==> config.mk <==
export PLATFORM = ihp-sg13g2
export DESIGN_NAME = m_simple_req
export DESIGN_NICKNAME = d
export VERILOG_FILES = /design/src/rtl/m_simple_req.sv
export SDC_FILE = /design/constraint.sdc
export NUM_CORES = 1
export LEC_CHECK = 0
export ABC_AREA = 1
export BUFFER_PORTS_ARGS = -buffer_cell sg13g2_buf_2
export CAP_MARGIN = 20
export CORE_MARGIN = 22
export CORE_UTILIZATION = 53
export CTS_BUF_LIST = sg13g2_buf_4
export CTS_CLUSTER_SIZE = 6
export DETAILED_ROUTE_END_ITERATION = 8
export PLACE_DENSITY = 0.95
export SYNTH_ARGS = -nofsm -noshare
export SYNTH_HDL_FRONTEND = slang
export SYNTH_SLANG_ARGS = --single-unit
==> constraint.sdc <==
create_clock -name clk -period 1.37 [get_ports clk]
set_input_delay 0.0685 -clock clk [delete_from_list [all_inputs] [get_ports clk]]
set_output_delay 0.0685 -clock clk [all_outputs]
set_load 0.005 [all_outputs]
==> src/rtl/m_simple_req.sv <==
// Single-outstanding requester: turns one read/write command into a header
// (+ data) beat on the request stream and checks the completer's response.
module m_simple_req #(
    parameter              NAME   = "M_SIMPLE_REQ",
    parameter logic [7:0]  SRC_ID = 8'h00
) (
    input  logic        clk,
    input  logic        reset,
    input  logic        cmd_valid,
    output logic        cmd_ready,
    input  logic        cmd_write,
    input  logic [31:3] cmd_addr,
    input  logic [63:0] cmd_wdata,
    input  logic [4:0]  cmd_strobes,
    output logic        rsp_valid,
    output logic [63:0] rsp_rdata,
    output logic        rsp_error,
    output logic [63:0] O_TDATA,
    output logic        O_TVALID,
    input  logic        O_TREADY,
    output logic        O_TLAST,
    input  logic [63:0] I_TDATA,
    input  logic        I_TVALID,
    output logic        I_TREADY,
    input  logic        I_TLAST
);

    // NAME only labels the instance in simulation messages.
    if ($bits(NAME) == 0) begin : g_unnamed
    end

    typedef enum logic [2:0] {IDLE, HDR, WDATA, WAIT, RDATA, RESP} state_t;

    state_t      r_state;
    state_t      w_state_next;
    logic        r_write;
    logic [31:3] r_addr;
    logic [63:0] r_wdata;
    logic [4:0]  r_strobes;
    logic        r_err;
    logic        r_got;
    logic [63:0] r_rdata;

    logic        w_accept;
    logic        w_set_err;
    logic        w_capture;
    logic        w_hdr_bad;
    logic [1:0]  w_req_type;
    logic [1:0]  w_rsp_type;
    logic [63:0] w_hdr;

    assign w_req_type = r_write ? 2'b01 : 2'b00;
    assign w_rsp_type = r_write ? 2'b11 : 2'b10;
    assign w_hdr      = {r_strobes, 3'b000, SRC_ID, 8'h00, 6'b000000, w_req_type, r_addr, 3'b000};
    assign w_hdr_bad  = (I_TDATA[55:48] != SRC_ID) || (I_TDATA[31:3] != r_addr) ||
                        (I_TDATA[33:32] != w_rsp_type);
    assign w_accept   = cmd_valid && cmd_ready;
    assign rsp_rdata  = r_rdata;

    always_comb begin
        w_state_next = r_state;
        cmd_ready    = 1'b0;
        O_TVALID     = 1'b0;
        O_TDATA      = 64'd0;
        O_TLAST      = 1'b0;
        I_TREADY     = 1'b0;
        rsp_valid    = 1'b0;
        rsp_error    = 1'b0;
        w_set_err    = 1'b0;
        w_capture    = 1'b0;
        case (r_state)
            IDLE: begin
                cmd_ready = !reset;
                if (cmd_valid && !reset) w_state_next = HDR;
            end
            HDR: begin
                O_TVALID = 1'b1;
                O_TDATA  = w_hdr;
                O_TLAST  = !r_write;
                if (O_TREADY) w_state_next = r_write ? WDATA : WAIT;
            end
            WDATA: begin
                O_TVALID = 1'b1;
                O_TDATA  = r_wdata;
                O_TLAST  = 1'b1;
                if (O_TREADY) w_state_next = WAIT;
            end
            WAIT: begin
                I_TREADY = 1'b1;
                if (I_TVALID) begin
                    // Writes expect a lone header; reads expect header then data.
                    w_set_err    = w_hdr_bad || (r_write != I_TLAST);
                    w_state_next = I_TLAST ? RESP : RDATA;
                end
            end
            RDATA: begin
                I_TREADY = 1'b1;
                if (I_TVALID) begin
                    if (r_got)         w_set_err = 1'b1;
                    else if (!r_write) w_capture = 1'b1;
                    if (I_TLAST) w_state_next = RESP;
                end
            end
            RESP: begin
                rsp_valid    = 1'b1;
                rsp_error    = r_err;
                w_state_next = IDLE;
            end
            default: w_state_next = IDLE;
        endcase
    end

    always_ff @(posedge clk) begin
        if (reset) begin
            r_state   <= IDLE;
            r_write   <= 1'b0;
            r_addr    <= '0;
            r_wdata   <= 64'd0;
            r_strobes <= 5'd0;
            r_err     <= 1'b0;
            r_got     <= 1'b0;
            r_rdata   <= 64'd0;
        end else begin
            r_state <= w_state_next;
            if (w_accept) begin
                r_write   <= cmd_write;
                r_addr    <= cmd_addr;
                r_wdata   <= cmd_wdata;
                r_strobes <= cmd_strobes;
                r_err     <= 1'b0;
                r_got     <= 1'b0;
            end
            if (w_set_err) r_err <= 1'b1;
            if (w_capture) r_rdata <= I_TDATA;
            if (r_state == RDATA && I_TVALID) r_got <= 1'b1;
        end
    end

endmodule

# After elaboration in Yosys (flattened, before gate mapping)
# Cells that the tools add are included.
dict set report totals {
  inputBits 169
  out_inout_bits 134
  register_bits 168
  elab_cells 66
}
dict set report op_classes {
  mux 29
  n_eq_ne 14
  reduce_logical 15
}
# op n
set op_table {}
lappend op_table {{one-hot mux 64 bit (2 select lines)} 1}
lappend op_table {{inequality test 29 bit} 1}
lappend op_table {{two-way mux 1 bit} 19}
lappend op_table {{two-way mux 3 bit} 6}
lappend op_table {{one-hot mux 3 bit (5 select lines)} 1}
lappend op_table {{inequality test 2 bit, second input constant} 6}
lappend op_table {{nonzero test 8 bit} 1}
lappend op_table {{equality test 3 x 2 -> 1 bit, second input constant} 2}
lappend op_table {{equality test 3 bit, second input constant} 2}
lappend op_table {{AND reduction 6 bit} 1}
lappend op_table {{one-hot mux 1 bit (2 select lines)} 2}
lappend op_table {{nonzero test 2 bit} 2}
lappend op_table {{OR reduction 2 bit} 2}
lappend op_table {{equality test 3 x 1 -> 1 bit, second input constant} 1}
lappend op_table {{logical AND 1 bit} 3}
lappend op_table {{logical NOT 3 bit} 1}
lappend op_table {{logical OR 1 bit} 3}
lappend op_table {{logical NOT 1 bit} 2}
lappend op_table {{inequality test 2 bit} 1}
lappend op_table {{inequality test 1 bit} 1}

# Depth between registers and ports, before layout
# Gate-level depths: netlist (run 1).
dict set report depth {
  word_depth 7
  mapped_depth 10
  ltp_nobuf 10
}

# Worst setup path before layout (run 1)
# OpenSTA, ideal clock, no wires.
dict set report synth_timing {
  path_type {reg2reg}
  startpoint {register r_state[0]}
  endpoint {register r_rdata[10] (netlist: rsp_rdata[10])}
  path_slack_ns 0.394
  stages_incl_launch_ff 10
  t_arrival_ns 0.854
  required_ns 1.248
  n_path_buf 3
  synth_period_minus_slack_ns 0.976
  setup_time_ns 0.122
  cell_sequence {dfrbpq_1 -> nor2_2 -> nand2_2 -> nor2_2 -> nand3_1 -> buf_2 -> buf_16 -> buf_16 -> o21ai_1 -> a21oi_1}
}
dict set report synth_between {
  elab_chain_len 2
}
# element line
set synth_lines {}
lappend synth_lines {{from (decl)} 34} ;# state_t r_state;
lappend synth_lines {{from (signal assigned)} 124} ;# r_state <= w_state_next;
lappend synth_lines {{equality test 3 bit} 71} ;# case (r_state)
lappend synth_lines {{two-way mux 1 bit} 71}
lappend synth_lines {{to (signal assigned)} 122} ;# r_rdata <= 64'd0;
lappend synth_lines {{to (signal assigned)} 134} ;# if (w_capture) r_rdata <= I_TDATA;
lappend synth_lines {{to (decl)} 42} ;# logic [63:0] r_rdata;
# Every way passes these cells.
# A chain may end at the register's enable or synchronous reset.

# Worst setup path after layout (run 1)
dict set report layout_timing {
  startpoint {register r_state[2]}
  endpoint {output port O_TDATA[9]}
}
dict set report layout_between {
  elab_chain_len 2
  elab_cells_between_ends 3
  cone_classes {eq/ne (2); mux (1)}
}
# element line
set layout_lines {}
lappend layout_lines {{equality test 3 x 2 -> 1 bit or equality test 3 x 1 -> 1 bit (tied branches)} 71}
lappend layout_lines {{one-hot mux 64 bit (2 select lines) *} 71}
lappend layout_lines {{to (decl)} 18} ;# output logic [63:0] O_TDATA,
# Every way passes the cells marked *; elsewhere a longest branch is shown, timed or not.

==> results of run 1 <==
critical path, cell delays in order (launching register included):
cell	delay [ns]
dfrbpq_2	0.24
inv_4	0.04
nand3_1	0.08
buf_4	0.11
buf_16	0.08
buf_8	0.08
o21ai_1	0.13
buf_2	0.13
flip-flops by register name (all words and copies together), names as in the netlist:
| name | count |
|---|---|
| r_strobes | 5 |
| r_write | 1 |
| r_err | 1 |
| r_wdata | 64 |
| r_got | 1 |
| rsp_rdata | 64 |
| r_state | 3 |
| r_addr | 29 |
final timing paths:
kind,slack (ns),start,endpoint
worst min-delay path,0.04,I_TLAST,r_state[2]
worst max-delay path,0.01,r_state[2],O_TDATA[9]
worst max register to register,0.03,r_state[2],r_state[0]
worst min register to register,0.29,rsp_rdata[41],rsp_rdata[41]
power breakdown:
| group | switching, mW | total [mW] | internal (mW) |
|---|---|---|---|
| Combinational | 1.80 | 3.33 | 1.53 |
| Clock | 1.34 | 2.67 | 1.33 |
| Sequential | 0.424 | 8.41 | 7.98 |
| Total | 3.56 | 14.4 | 10.8 |
cell usage in the layout (no fill, tap or decap), types with 2 or more instances in the layout:
cell | netlist | layout
o21ai_1 | 203 | 203
nor3_1 | 7 | 6
a21oi_1 | 106 | 106
buf_8 | 3 | 8
buf_2 | 25 | 321
nor2b_1 | 35 | 34
inv_1 | 180 | 186
dfrbpq_1 | 168 | 165
tiehi | 1 | 168
nand2_2 | 1 | 9
buf_1 | 20 | 99
inv_4 | 1 | 3
nor2_1 | 39 | 38
nor2_2 | 2 | 3
xor2_1 | 4 | 4
nand3_1 | 69 | 69
dlygate4sd3_1 | 0 | 166
a22oi_1 | 2 | 2
nand2_1 | 68 | 60
and2_1 | 2 | 2
xnor2_1 | 11 | 11
dfrbpq_2 | 0 | 3
buf_4 | 12 | 59
repair_timing:
item | CTS | global route
gates resized for setup | 20 | 44
hold buffers | 166 | 0
setup buffers | 5 | 12
endpoints found under the hold margin | 168 | 0
pin swaps | 4 | 10
setup endpoints to repair | 65 | 127
metal layers:
metal / wire, um / track usage [%] / vias up / part of all wire [%]
Metal1: - / - / 4608 / -
Metal2: 26400 / 40.3 / 4695 / 50
Metal3: 18900 / 18.9 / 769 / 36
Metal4: 7220 / 4.22 / 14 / 14
Metal5: 88 / 0.0463 / - / 0.17
cells by family after synthesis:
family / after synthesis / synth area share [%]
AOI/OAI and AO/OA: 311 / 18.7
buffers and inverters: 249 / 12.8
and+or+nand+nor: 227 / 12.4
DFF: 168 / 54.5
xor gates and xnor gates: 15 / 1.44
other: 1 / 0.0481
cell type report:
cell class / instances / share of cell area [%]
clock inverter: 8 / 0.190
timing repair buffer: 605 / 29.3
multi-input combinational: 553 / 21.7
sequential: 168 / 36.0
clock buffer: 49 / 3.11
inverter: 182 / 4.40
tie: 168 / 5.32
metrics by stage:
stage / total power [mW] / hold slack [ns]
2_1_floorplan: 9.86 / 0.179
4_1_cts: 13.8 / 0.0238
3_3_place_gp: 10.8 / 0.219
3_5_place_dp: 10.9 / 0.218
6_report: 14.4 / 0.0430
5_1_grt: 14.9 / 0.0238
==> results.py, run 1 <==
metrics = {
    "run_status": {
        "status": "finished with violations",
        "violations": "max-fanout violations",
    },
    "clock_network": {
        "cts_buffers": 49,
        "cts-root-buf": "buf_4",
        "htree_levels": 5,
        "cts_tree": "done",
        "clkLatencyLatePin_ns": 0.42,
        "cts.sinks": 168,
        "clkTransAtPathRegs_ns": 0.05,
        "clk_path_buf_depth": 3,
    },
    "setup_path": {
        "crit_type": "flop to output port",
        "path_max_fanout": 8,
        "crit_path_start_kind": "flop",
        "cp.required_ns": 1.30,
        "arrival_ns": 1.29,
        "reg2reg_depth": 12,
        "timing.critical_path.to_type": "output port",
    },
    "timing": {
        "rsz0062_at_grt": "yes",
        "drv_fanout": 1,
        "finClkSkew_ns": 0.0188,
        "min_period_ns": 1.36,
        "setup-tns-final_ns": 0,
        "maxSlewHeadroom_pct": 91.6,
        "max_slew.worst_pin.slew_ns": 0.210,
        "hold_viol": 0,
        "post-route-period-util_pct": 99.0,
        "setup_ws_ns": 0.0138,
        "slew_viol_final": 0,
        "setup_viol": 0,
        "fmax_ghz": 0.737,
    },
    "drt": {
        "vias": 10086,
        "avgRoutedWirePerCell_um": 30.4,
        "first_pass_iters": 5,
        "vias_per_cell": 5.82,
        "wl_um": 52700,
        "drtIter0Drc": 889,
        "drtAntennaViolNets": 0,
        "drc_errors": 0,
    },
    "yosys": {
        "ys.flop_type": "dfrbpq_1",
        "yosysWarnings": 1,
        "synth_commonest_cells": "o21ai_1 (203), inv_1 (180), dfrbpq_1 (168)",
        "ys_ff_latch": 168,
        "yosysMostFrequentCell": "o21ai_1",
        "synth-seq-area-share_pct": 54.5,
        "ys_top_cells_by_area": "dfrbpq_1 (55%), o21ai_1 (12%), inv_1 (6.5%)",
        "syn_inst": 971,
        "synth_area_um2": 15100,
        "syn_area_per_cell_um2": 15.5,
        "yosys.area.top_type_share_pct": 54.5,
        "ys_types": 27,
        "synth_area_leader_cell": "dfrbpq_1",
    },
    "cells_and_area": {
        "antenna_cells": 0,
        "finalNonFillerCells": 1733,
        "finish.instance_area_um2": 22900,
        "nets": 1896,
        "regArea_um2": 8240,
        "multi_input_area_um2": 4960,
        "final_core_util_pct": 81.7,
        "fillers": 960,
        "area_growth_pct": 51.8,
        "drive_above_1_share_pct": 23.7,
    },
    "floorplan": {
        "initial_core_util_pct": 53.9,
        "die_width_um": 213,
        "rows": 44,
        "dieArea_um2": 45300,
        "die-height_um": 213,
        "taps": 0,
        "ioPinCount": 303,
        "core_area_um2": 28000,
    },
    "job": {
        "drv_cap": 0,
    },
    "place": {
        "placed_area_um2": 19000,
        "gp_congestion": 0.595,
        "place_ws_ns": 0.134,
        "io_buffers": 302,
        "dpl.cell_count": 1494,
        "hpwl_um": 33300,
    },
    "global_routing": {
        "grt_pass1_vias": 9525,
        "track_usage_pct": 15.1,
        "grt_pass1_wl_um": 74900,
        "antenna_found_initial": 0,
        "overflow": 0,
        "grt_max_degree": 17,
    },
    "worst_hold_path": {
        "hp-class": "input pin to flop",
        "whs_path_depth": 5,
    },
    "power_and_ir_drop": {
        "leakagePower_nw": 538,
        "p_per_area_nw_per_um2": 629,
        "max-vdd-ir-drop_v": 0.0152,
    },
}
No activity file was read; power rests on OpenSTA's default activity.
==> run 2: changes to the inputs <==
--- a/config.mk
+++ b/config.mk
@@ -13,7 +13,8 @@
 export CTS_BUF_LIST = sg13g2_buf_4
 export CTS_CLUSTER_SIZE = 6
 export DETAILED_ROUTE_END_ITERATION = 8
-export PLACE_DENSITY = 0.95
+export HOLD_SLACK_MARGIN = 0.12
+export PLACE_DENSITY_LB_ADDON = 0.15
 export SYNTH_ARGS = -nofsm -noshare
 export SYNTH_HDL_FRONTEND = slang
 export SYNTH_SLANG_ARGS = --single-unit
==> results.py, run 2 (synthesis gave the netlist of run 1 again) <==
metrics = {
    "floorplan": {
        "taps": 0,
        "die_width_um": 213,
        "die-height_um": 213,
        "initial_core_util_pct": 53.9,
        "core_area_um2": 28000,
        "dieArea_um2": 45300,
        "ioPinCount": 303,
        "rows": 44,
    },
    "drt": {
        "first_pass_iters": 4,
        "avgRoutedWirePerCell_um": 26.7,
        "drtIter0Drc": 617,
        "vias_per_cell": 5.35,
        "wl_um": 46200,
        "drtAntennaViolNets": 0,
        "vias": 9247,
        "drc_errors": 0,
    },
    "power_and_ir_drop": {
        "total_power_mw": 14.1,
        "leakagePower_nw": 519,
        "max-vdd-ir-drop_v": 0.0161,
        "p_per_area_nw_per_um2": 617,
    },
    "clock_network": {
        "cts.sinks": 168,
        "cts_tree": "done",
        "clkTransAtPathRegs_ns": 0.04,
        "htree_levels": 5,
        "cts-root-buf": "buf_4",
        "clkLatencyLatePin_ns": 0.41,
        "clk_path_buf_depth": 3,
        "cts_buffers": 49,
    },
    "global_routing": {
        "use_metal3_pct": 20.2,
        "antenna_found_initial": 0,
        "grt_max_degree": 17,
        "grt.busiest_layer": "Metal2",
        "overflow": 0,
        "grt_pass1_vias": 9153,
        "grtUsagemetal4_pct": 1.03,
        "grt_pass1_wl_um": 66700,
        "grt_use_metal2_pct": 33.4,
        "track_usage_pct": 13.2,
    },
    "timing": {
        "post-route-period-util_pct": 98.8,
        "max_slew.worst_pin.slew_ns": 0.198,
        "fmax_ghz": 0.739,
        "finClkSkew_ns": 0.0243,
        "hold_viol": 0,
        "maxSlewHeadroom_pct": 92.1,
        "slew_viol_final": 0,
        "setup-tns-final_ns": 0,
        "rsz0062_at_grt": "yes",
        "drv_fanout": 1,
        "min_period_ns": 1.35,
        "setup_viol": 0,
    },
    "run_status": {
        "status": "finished with violations",
        "violations": "max-fanout violations",
    },
    "setup_path": {
        "path_cells": "inv_4 > nor2_2 > nand2_2 > inv_4 > buf_8 > buf_8 > nand2_1 > o21ai_1 > buf_2",
        "r2r_end": "rsp_rdata[56]",
        "crit_type": "flop to output port",
        "reg2reg_slack_ns": 0.08,
        "cp.required_ns": 1.30,
        "reg2reg_depth": 10,
        "timing.critical_path.to_type": "output port",
        "crit_path_start_kind": "flop",
        "slowest_delay_ns": 0.20,
        "reg2reg_from": "r_state[1]",
        "path_max_fanout": 8,
        "arrival_ns": 1.29,
        "cp_slowest_cell": "dfrbpq_2",
    },
    "job": {
        "drv_cap": 0,
    },
    "cells_and_area": {
        "final_common_cell": "buf_2",
        "area_growth_pct": 51.9,
        "multi_input_area_um2": 4970,
        "fillers": 1050,
        "finish.instance_area_um2": 22900,
        "drive_above_1_share_pct": 24.6,
        "final_core_util_pct": 81.8,
        "nets": 1890,
        "regArea_um2": 8240,
        "antenna_cells": 0,
        "layout_common_cells": "buf_2 (325), o21ai_1 (203), inv_1 (187), dlygate4sd3_1 (168), tiehi (168)",
    },
    "place": {
        "hpwl_um": 31500,
        "io_buffers": 302,
        "placed_area_um2": 19100,
        "gp_congestion": 0.589,
    },
    "worst_hold_path": {
        "hp-class": "input pin to flop",
        "hp-start": "reset",
        "whs_path_depth": 3,
        "whs_endpoint": "r_got",
    },
}
-- run 2: layout make-up --
cell class	instances	share of cell area (%)
flip-flops and latches	168	35.9
repair buffers	599	29.4
multi-input cells	553	21.7
tie cells	168	5.32
inverters	182	4.39
clock buffers	49	3.10
clock inverters	8	0.190
-- run 2: worst max-delay path: cells and delay by family, from the launching register on --
family	cells	cell delay, ns
buffers and inverters	5	0.37
and+or+nand+nor	3	0.26
AOI/OAI and AO/OA	1	0.06
DFF	1	0.20
-- run 2: timing repair --
item,in CTS,in global routing
setup endpoints to repair,63,94
pin swaps,3,9
hold buffers,168,0
cloned,0,0
resized for setup,14,42
endpoints found under the hold margin,168,0
setup buffers,5,11
-- run 2: layer usage --
layer / routed length (um) / up-vias
Metal1: - / 4599
Metal3: 20000 / 376
Metal4: 2800 / 0
Metal5: 0 / -
Metal2: 23400 / 4272
-- run 2: worst max-delay path by stage --
stage | start | cells after the start | endpoint
after global routing | r_state[1] | 9 | O_TDATA[25]
after CTS | r_state[2] | 6 | O_TDATA[3]
after detailed placement | r_state[0] | 6 | r_addr[17]
final | r_state[1] | 9 | O_TDATA[25]
after global placement | r_state[0] | 6 | r_addr[20]
after floorplan | r_state[0] | 9 | rsp_rdata[10]
-- run 2: report_power, final --
part / switching [mW] / internal [mW]
clock network: 1.24 / 1.33
logic: 1.66 / 1.53
registers: 0.389 / 7.99
total: 3.29 / 10.8
-- run 2: through the flow --
| stage | hold slack (ns) | worst slack (ns) | cells |
|---|---|---|---|
| floorplan | 0.179 | 0.394 | 1138 |
| global placement | 0.243 | 0.150 | 1486 |
| detailed placement | 0.245 | 0.104 | 1486 |
| CTS | 0.192 | 0.0208 | 1716 |
| global route | 0.181 | -0.0987 | 1727 |
| finish | 0.212 | 0.0163 | 1727 |
==> run 3: changes to the inputs <==
--- a/config.mk
+++ b/config.mk
@@ -8,6 +8,7 @@
 export ABC_AREA = 1
 export BUFFER_PORTS_ARGS = -buffer_cell sg13g2_buf_2
 export CAP_MARGIN = 20
+export CORE_ASPECT_RATIO = 0.9
 export CORE_MARGIN = 22
 export CORE_UTILIZATION = 53
 export CTS_BUF_LIST = sg13g2_buf_4
@@ -15,6 +16,7 @@
 export DETAILED_ROUTE_END_ITERATION = 8
 export HOLD_SLACK_MARGIN = 0.12
 export PLACE_DENSITY_LB_ADDON = 0.15
+export SLEW_MARGIN = 20
 export SYNTH_ARGS = -nofsm -noshare
 export SYNTH_HDL_FRONTEND = slang
 export SYNTH_SLANG_ARGS = --single-unit
==> results.py, run 3 (synthesis gave the netlist of run 1 again) <==
metrics = {
    "drt": {
        "drtIter0Drc": 545,
        "drtAntennaViolNets": 0,
        "avgRoutedWirePerCell_um": 26.8,
        "vias_per_cell": 5.37,
        "drc_errors": 0,
        "first_pass_iters": 5,
        "wl_um": 46400,
        "vias": 9312,
    },
    "cells_and_area": {
        "area_growth_pct": 52.4,
        "final_common_cell": "buf_2",
        "regArea_um2": 8240,
        "fillers": 1085,
        "nets": 1896,
        "layout_common_cells": "buf_2 (321), o21ai_1 (203), inv_1 (187), dlygate4sd3_1 (169), tiehi (168)",
        "antenna_cells": 0,
        "drive_above_1_share_pct": 23.5,
        "multi_input_area_um2": 4950,
    },
    "power_and_ir_drop": {
        "p_per_area_nw_per_um2": 618,
        "sw_frac_of_total_pct": 23.3,
        "power.switching_mw": 3.32,
        "pwr-share-seq_pct": 58.9,
        "p_int_mw": 10.9,
        "max-vdd-ir-drop_v": 0.0109,
        "pwr-share-clk_pct": 18.2,
        "leakagePower_nw": 521,
        "total_power_mw": 14.2,
        "pwr-share-comb_pct": 22.9,
    },
    "setup_path": {
        "r2r_end": "rsp_rdata[60]",
        "crit_type": "flop to output port",
        "path_max_fanout": 7,
        "cp.required_ns": 1.30,
        "timing.critical_path.to_type": "output port",
        "cp-startpoint": "r_state[0]",
        "crit_end": "O_TDATA[19]",
        "reg2reg_slack_ns": 0.05,
        "arrival_ns": 1.29,
        "reg2reg_depth": 10,
        "crit_path_start_kind": "flop",
        "reg2reg_from": "r_state[1]",
    },
    "timing": {
        "fmax_ghz": 0.737,
        "drv_fanout": 1,
        "max_slew.worst_pin.slew_ns": 0.191,
        "min_period_ns": 1.36,
        "slew_viol_final": 0,
        "hold_viol": 0,
        "rsz0062_at_grt": "yes",
        "setup_viol": 0,
        "maxSlewHeadroom_pct": 92.4,
        "post-route-period-util_pct": 99.1,
        "finClkSkew_ns": 0.0101,
        "setup_ws_ns": 0.0123,
    },
    "clock_network": {
        "clk_path_buf_depth": 3,
        "cts.sinks": 168,
        "cts_tree": "done",
        "htree_levels": 5,
        "cts-root-buf": "buf_4",
        "clkTransAtPathRegs_ns": 0.04,
        "clkLatencyLatePin_ns": 0.40,
        "cts_buffers": 49,
    },
    "place": {
        "hpwl_um": 31200,
        "io_buffers": 302,
        "gp_congestion": 0.589,
        "place_ws_ns": 0.0986,
    },
    "run_status": {
        "violations": "max-fanout violations",
        "status": "finished with violations",
    },
    "global_routing": {
        "track_usage_pct": 13.2,
        "overflow": 0,
        "antenna_found_initial": 0,
        "grt_pass1_wl_um": 67200,
        "grt_max_degree": 17,
        "grt_pass1_vias": 9242,
    },
    "floorplan": {
        "taps": 0,
        "core_area_um2": 28200,
        "rows": 42,
        "ioPinCount": 303,
        "initial_core_util_pct": 53.5,
        "die-height_um": 204,
        "die_width_um": 222,
        "dieArea_um2": 45300,
    },
    "job": {
        "drv_cap": 0,
    },
    "worst_hold_path": {
        "hp-class": "input pin to flop",
    },
}
-- run 3: cell types whose count changed in the layout (fill, tap and decap cells not counted) --
cell           before  now
nor2b_2             8    1
nor3_2              0    1
buf_1              80   93
dlygate4sd3_1     168  169
nand2_2             6    4
buf_4              66   60
nor2b_1            27   34
nor3_1              7    6
nand2_1            63   65
buf_2             325  321
buf_8               9    8
buf_16              0    3
-- run 3: what timing repair did --
item	CTS	global route
setup buffers	6	14
resized for setup	16	34
pin swaps	4	10
cloned	0	0
endpoints found under the hold margin	168	0
endpoints found under the setup margin	63	102
hold buffers	169	0
-- run 3: worst max-delay path, cell delays in order (launching register included) --
cell,delay (ns)
dfrbpq_2,0.22
nand3_1,0.16
buf_4,0.15
buf_8,0.09
buf_16,0.07
o21ai_1,0.10
buf_2,0.11
-- run 3: worst min path at each step --
| stage | to | cells past startpoint | slack (ns) | startpoint |
|---|---|---|---|---|
| after floorplan | r_got | 2 | 0.18 | I_TVALID |
| after global placement | r_err | 2 | 0.24 | reset |
| after detailed placement | r_err | 2 | 0.24 | reset |
| after CTS | r_err | 3 | 0.19 | reset |
| after global routing | r_got | 3 | 0.17 | reset |
| final | r_err | 3 | 0.22 | reset |
-- run 3: area by class of cell --
| class | instances | share of cell area, % |
|---|---|---|
| inverter | 182 | 4.38 |
| timing repair buffer | 605 | 29.7 |
| clock buffer | 49 | 3.09 |
| clock inverter | 8 | 0.189 |
| sequential | 168 | 35.8 |
| multi-input combinational | 553 | 21.5 |
| tie | 168 | 5.30 |
-- run 3: power by group through the flow --
stage	clock network [mW]	registers, mW	logic, mW
2_1_floorplan	0	8.32	1.55
3_3_place_gp	0	8.41	2.46
3_5_place_dp	0	8.43	2.51
4_1_cts	2.57	8.35	2.89
5_1_grt	2.81	8.44	3.54
6_report	2.58	8.37	3.26
-- run 3: layer usage --
| layer | GRT usage, % | vias up | share of wire (%) | wire length (um) |
|---|---|---|---|---|
| Metal5 | 0 | - | 0 | 0 |
| Metal4 | 0.955 | 0 | 6.3 | 2900 |
| Metal3 | 20.5 | 397 | 43 | 19900 |
| Metal2 | 32.8 | 4302 | 51 | 23600 |
| Metal1 | - | 4613 | - | - |
-- run 3: per-stage QoR --
stage / TNS, ns / util (%) / hold slack, ns / instance area (um^2) / cells
detailed placement: 0 / 67.7 / 0.243 / 19100 / 1488
global placement: 0 / 67.6 / 0.242 / 19100 / 1487
CTS: 0 / 80.4 / 0.187 / 22700 / 1720
finish: 0 / 81.6 / 0.220 / 23000 / 1733
floorplan: 0 / - / 0.179 / 16300 / 1138
global route: -3.18 / 81.6 / 0.172 / 23000 / 1733
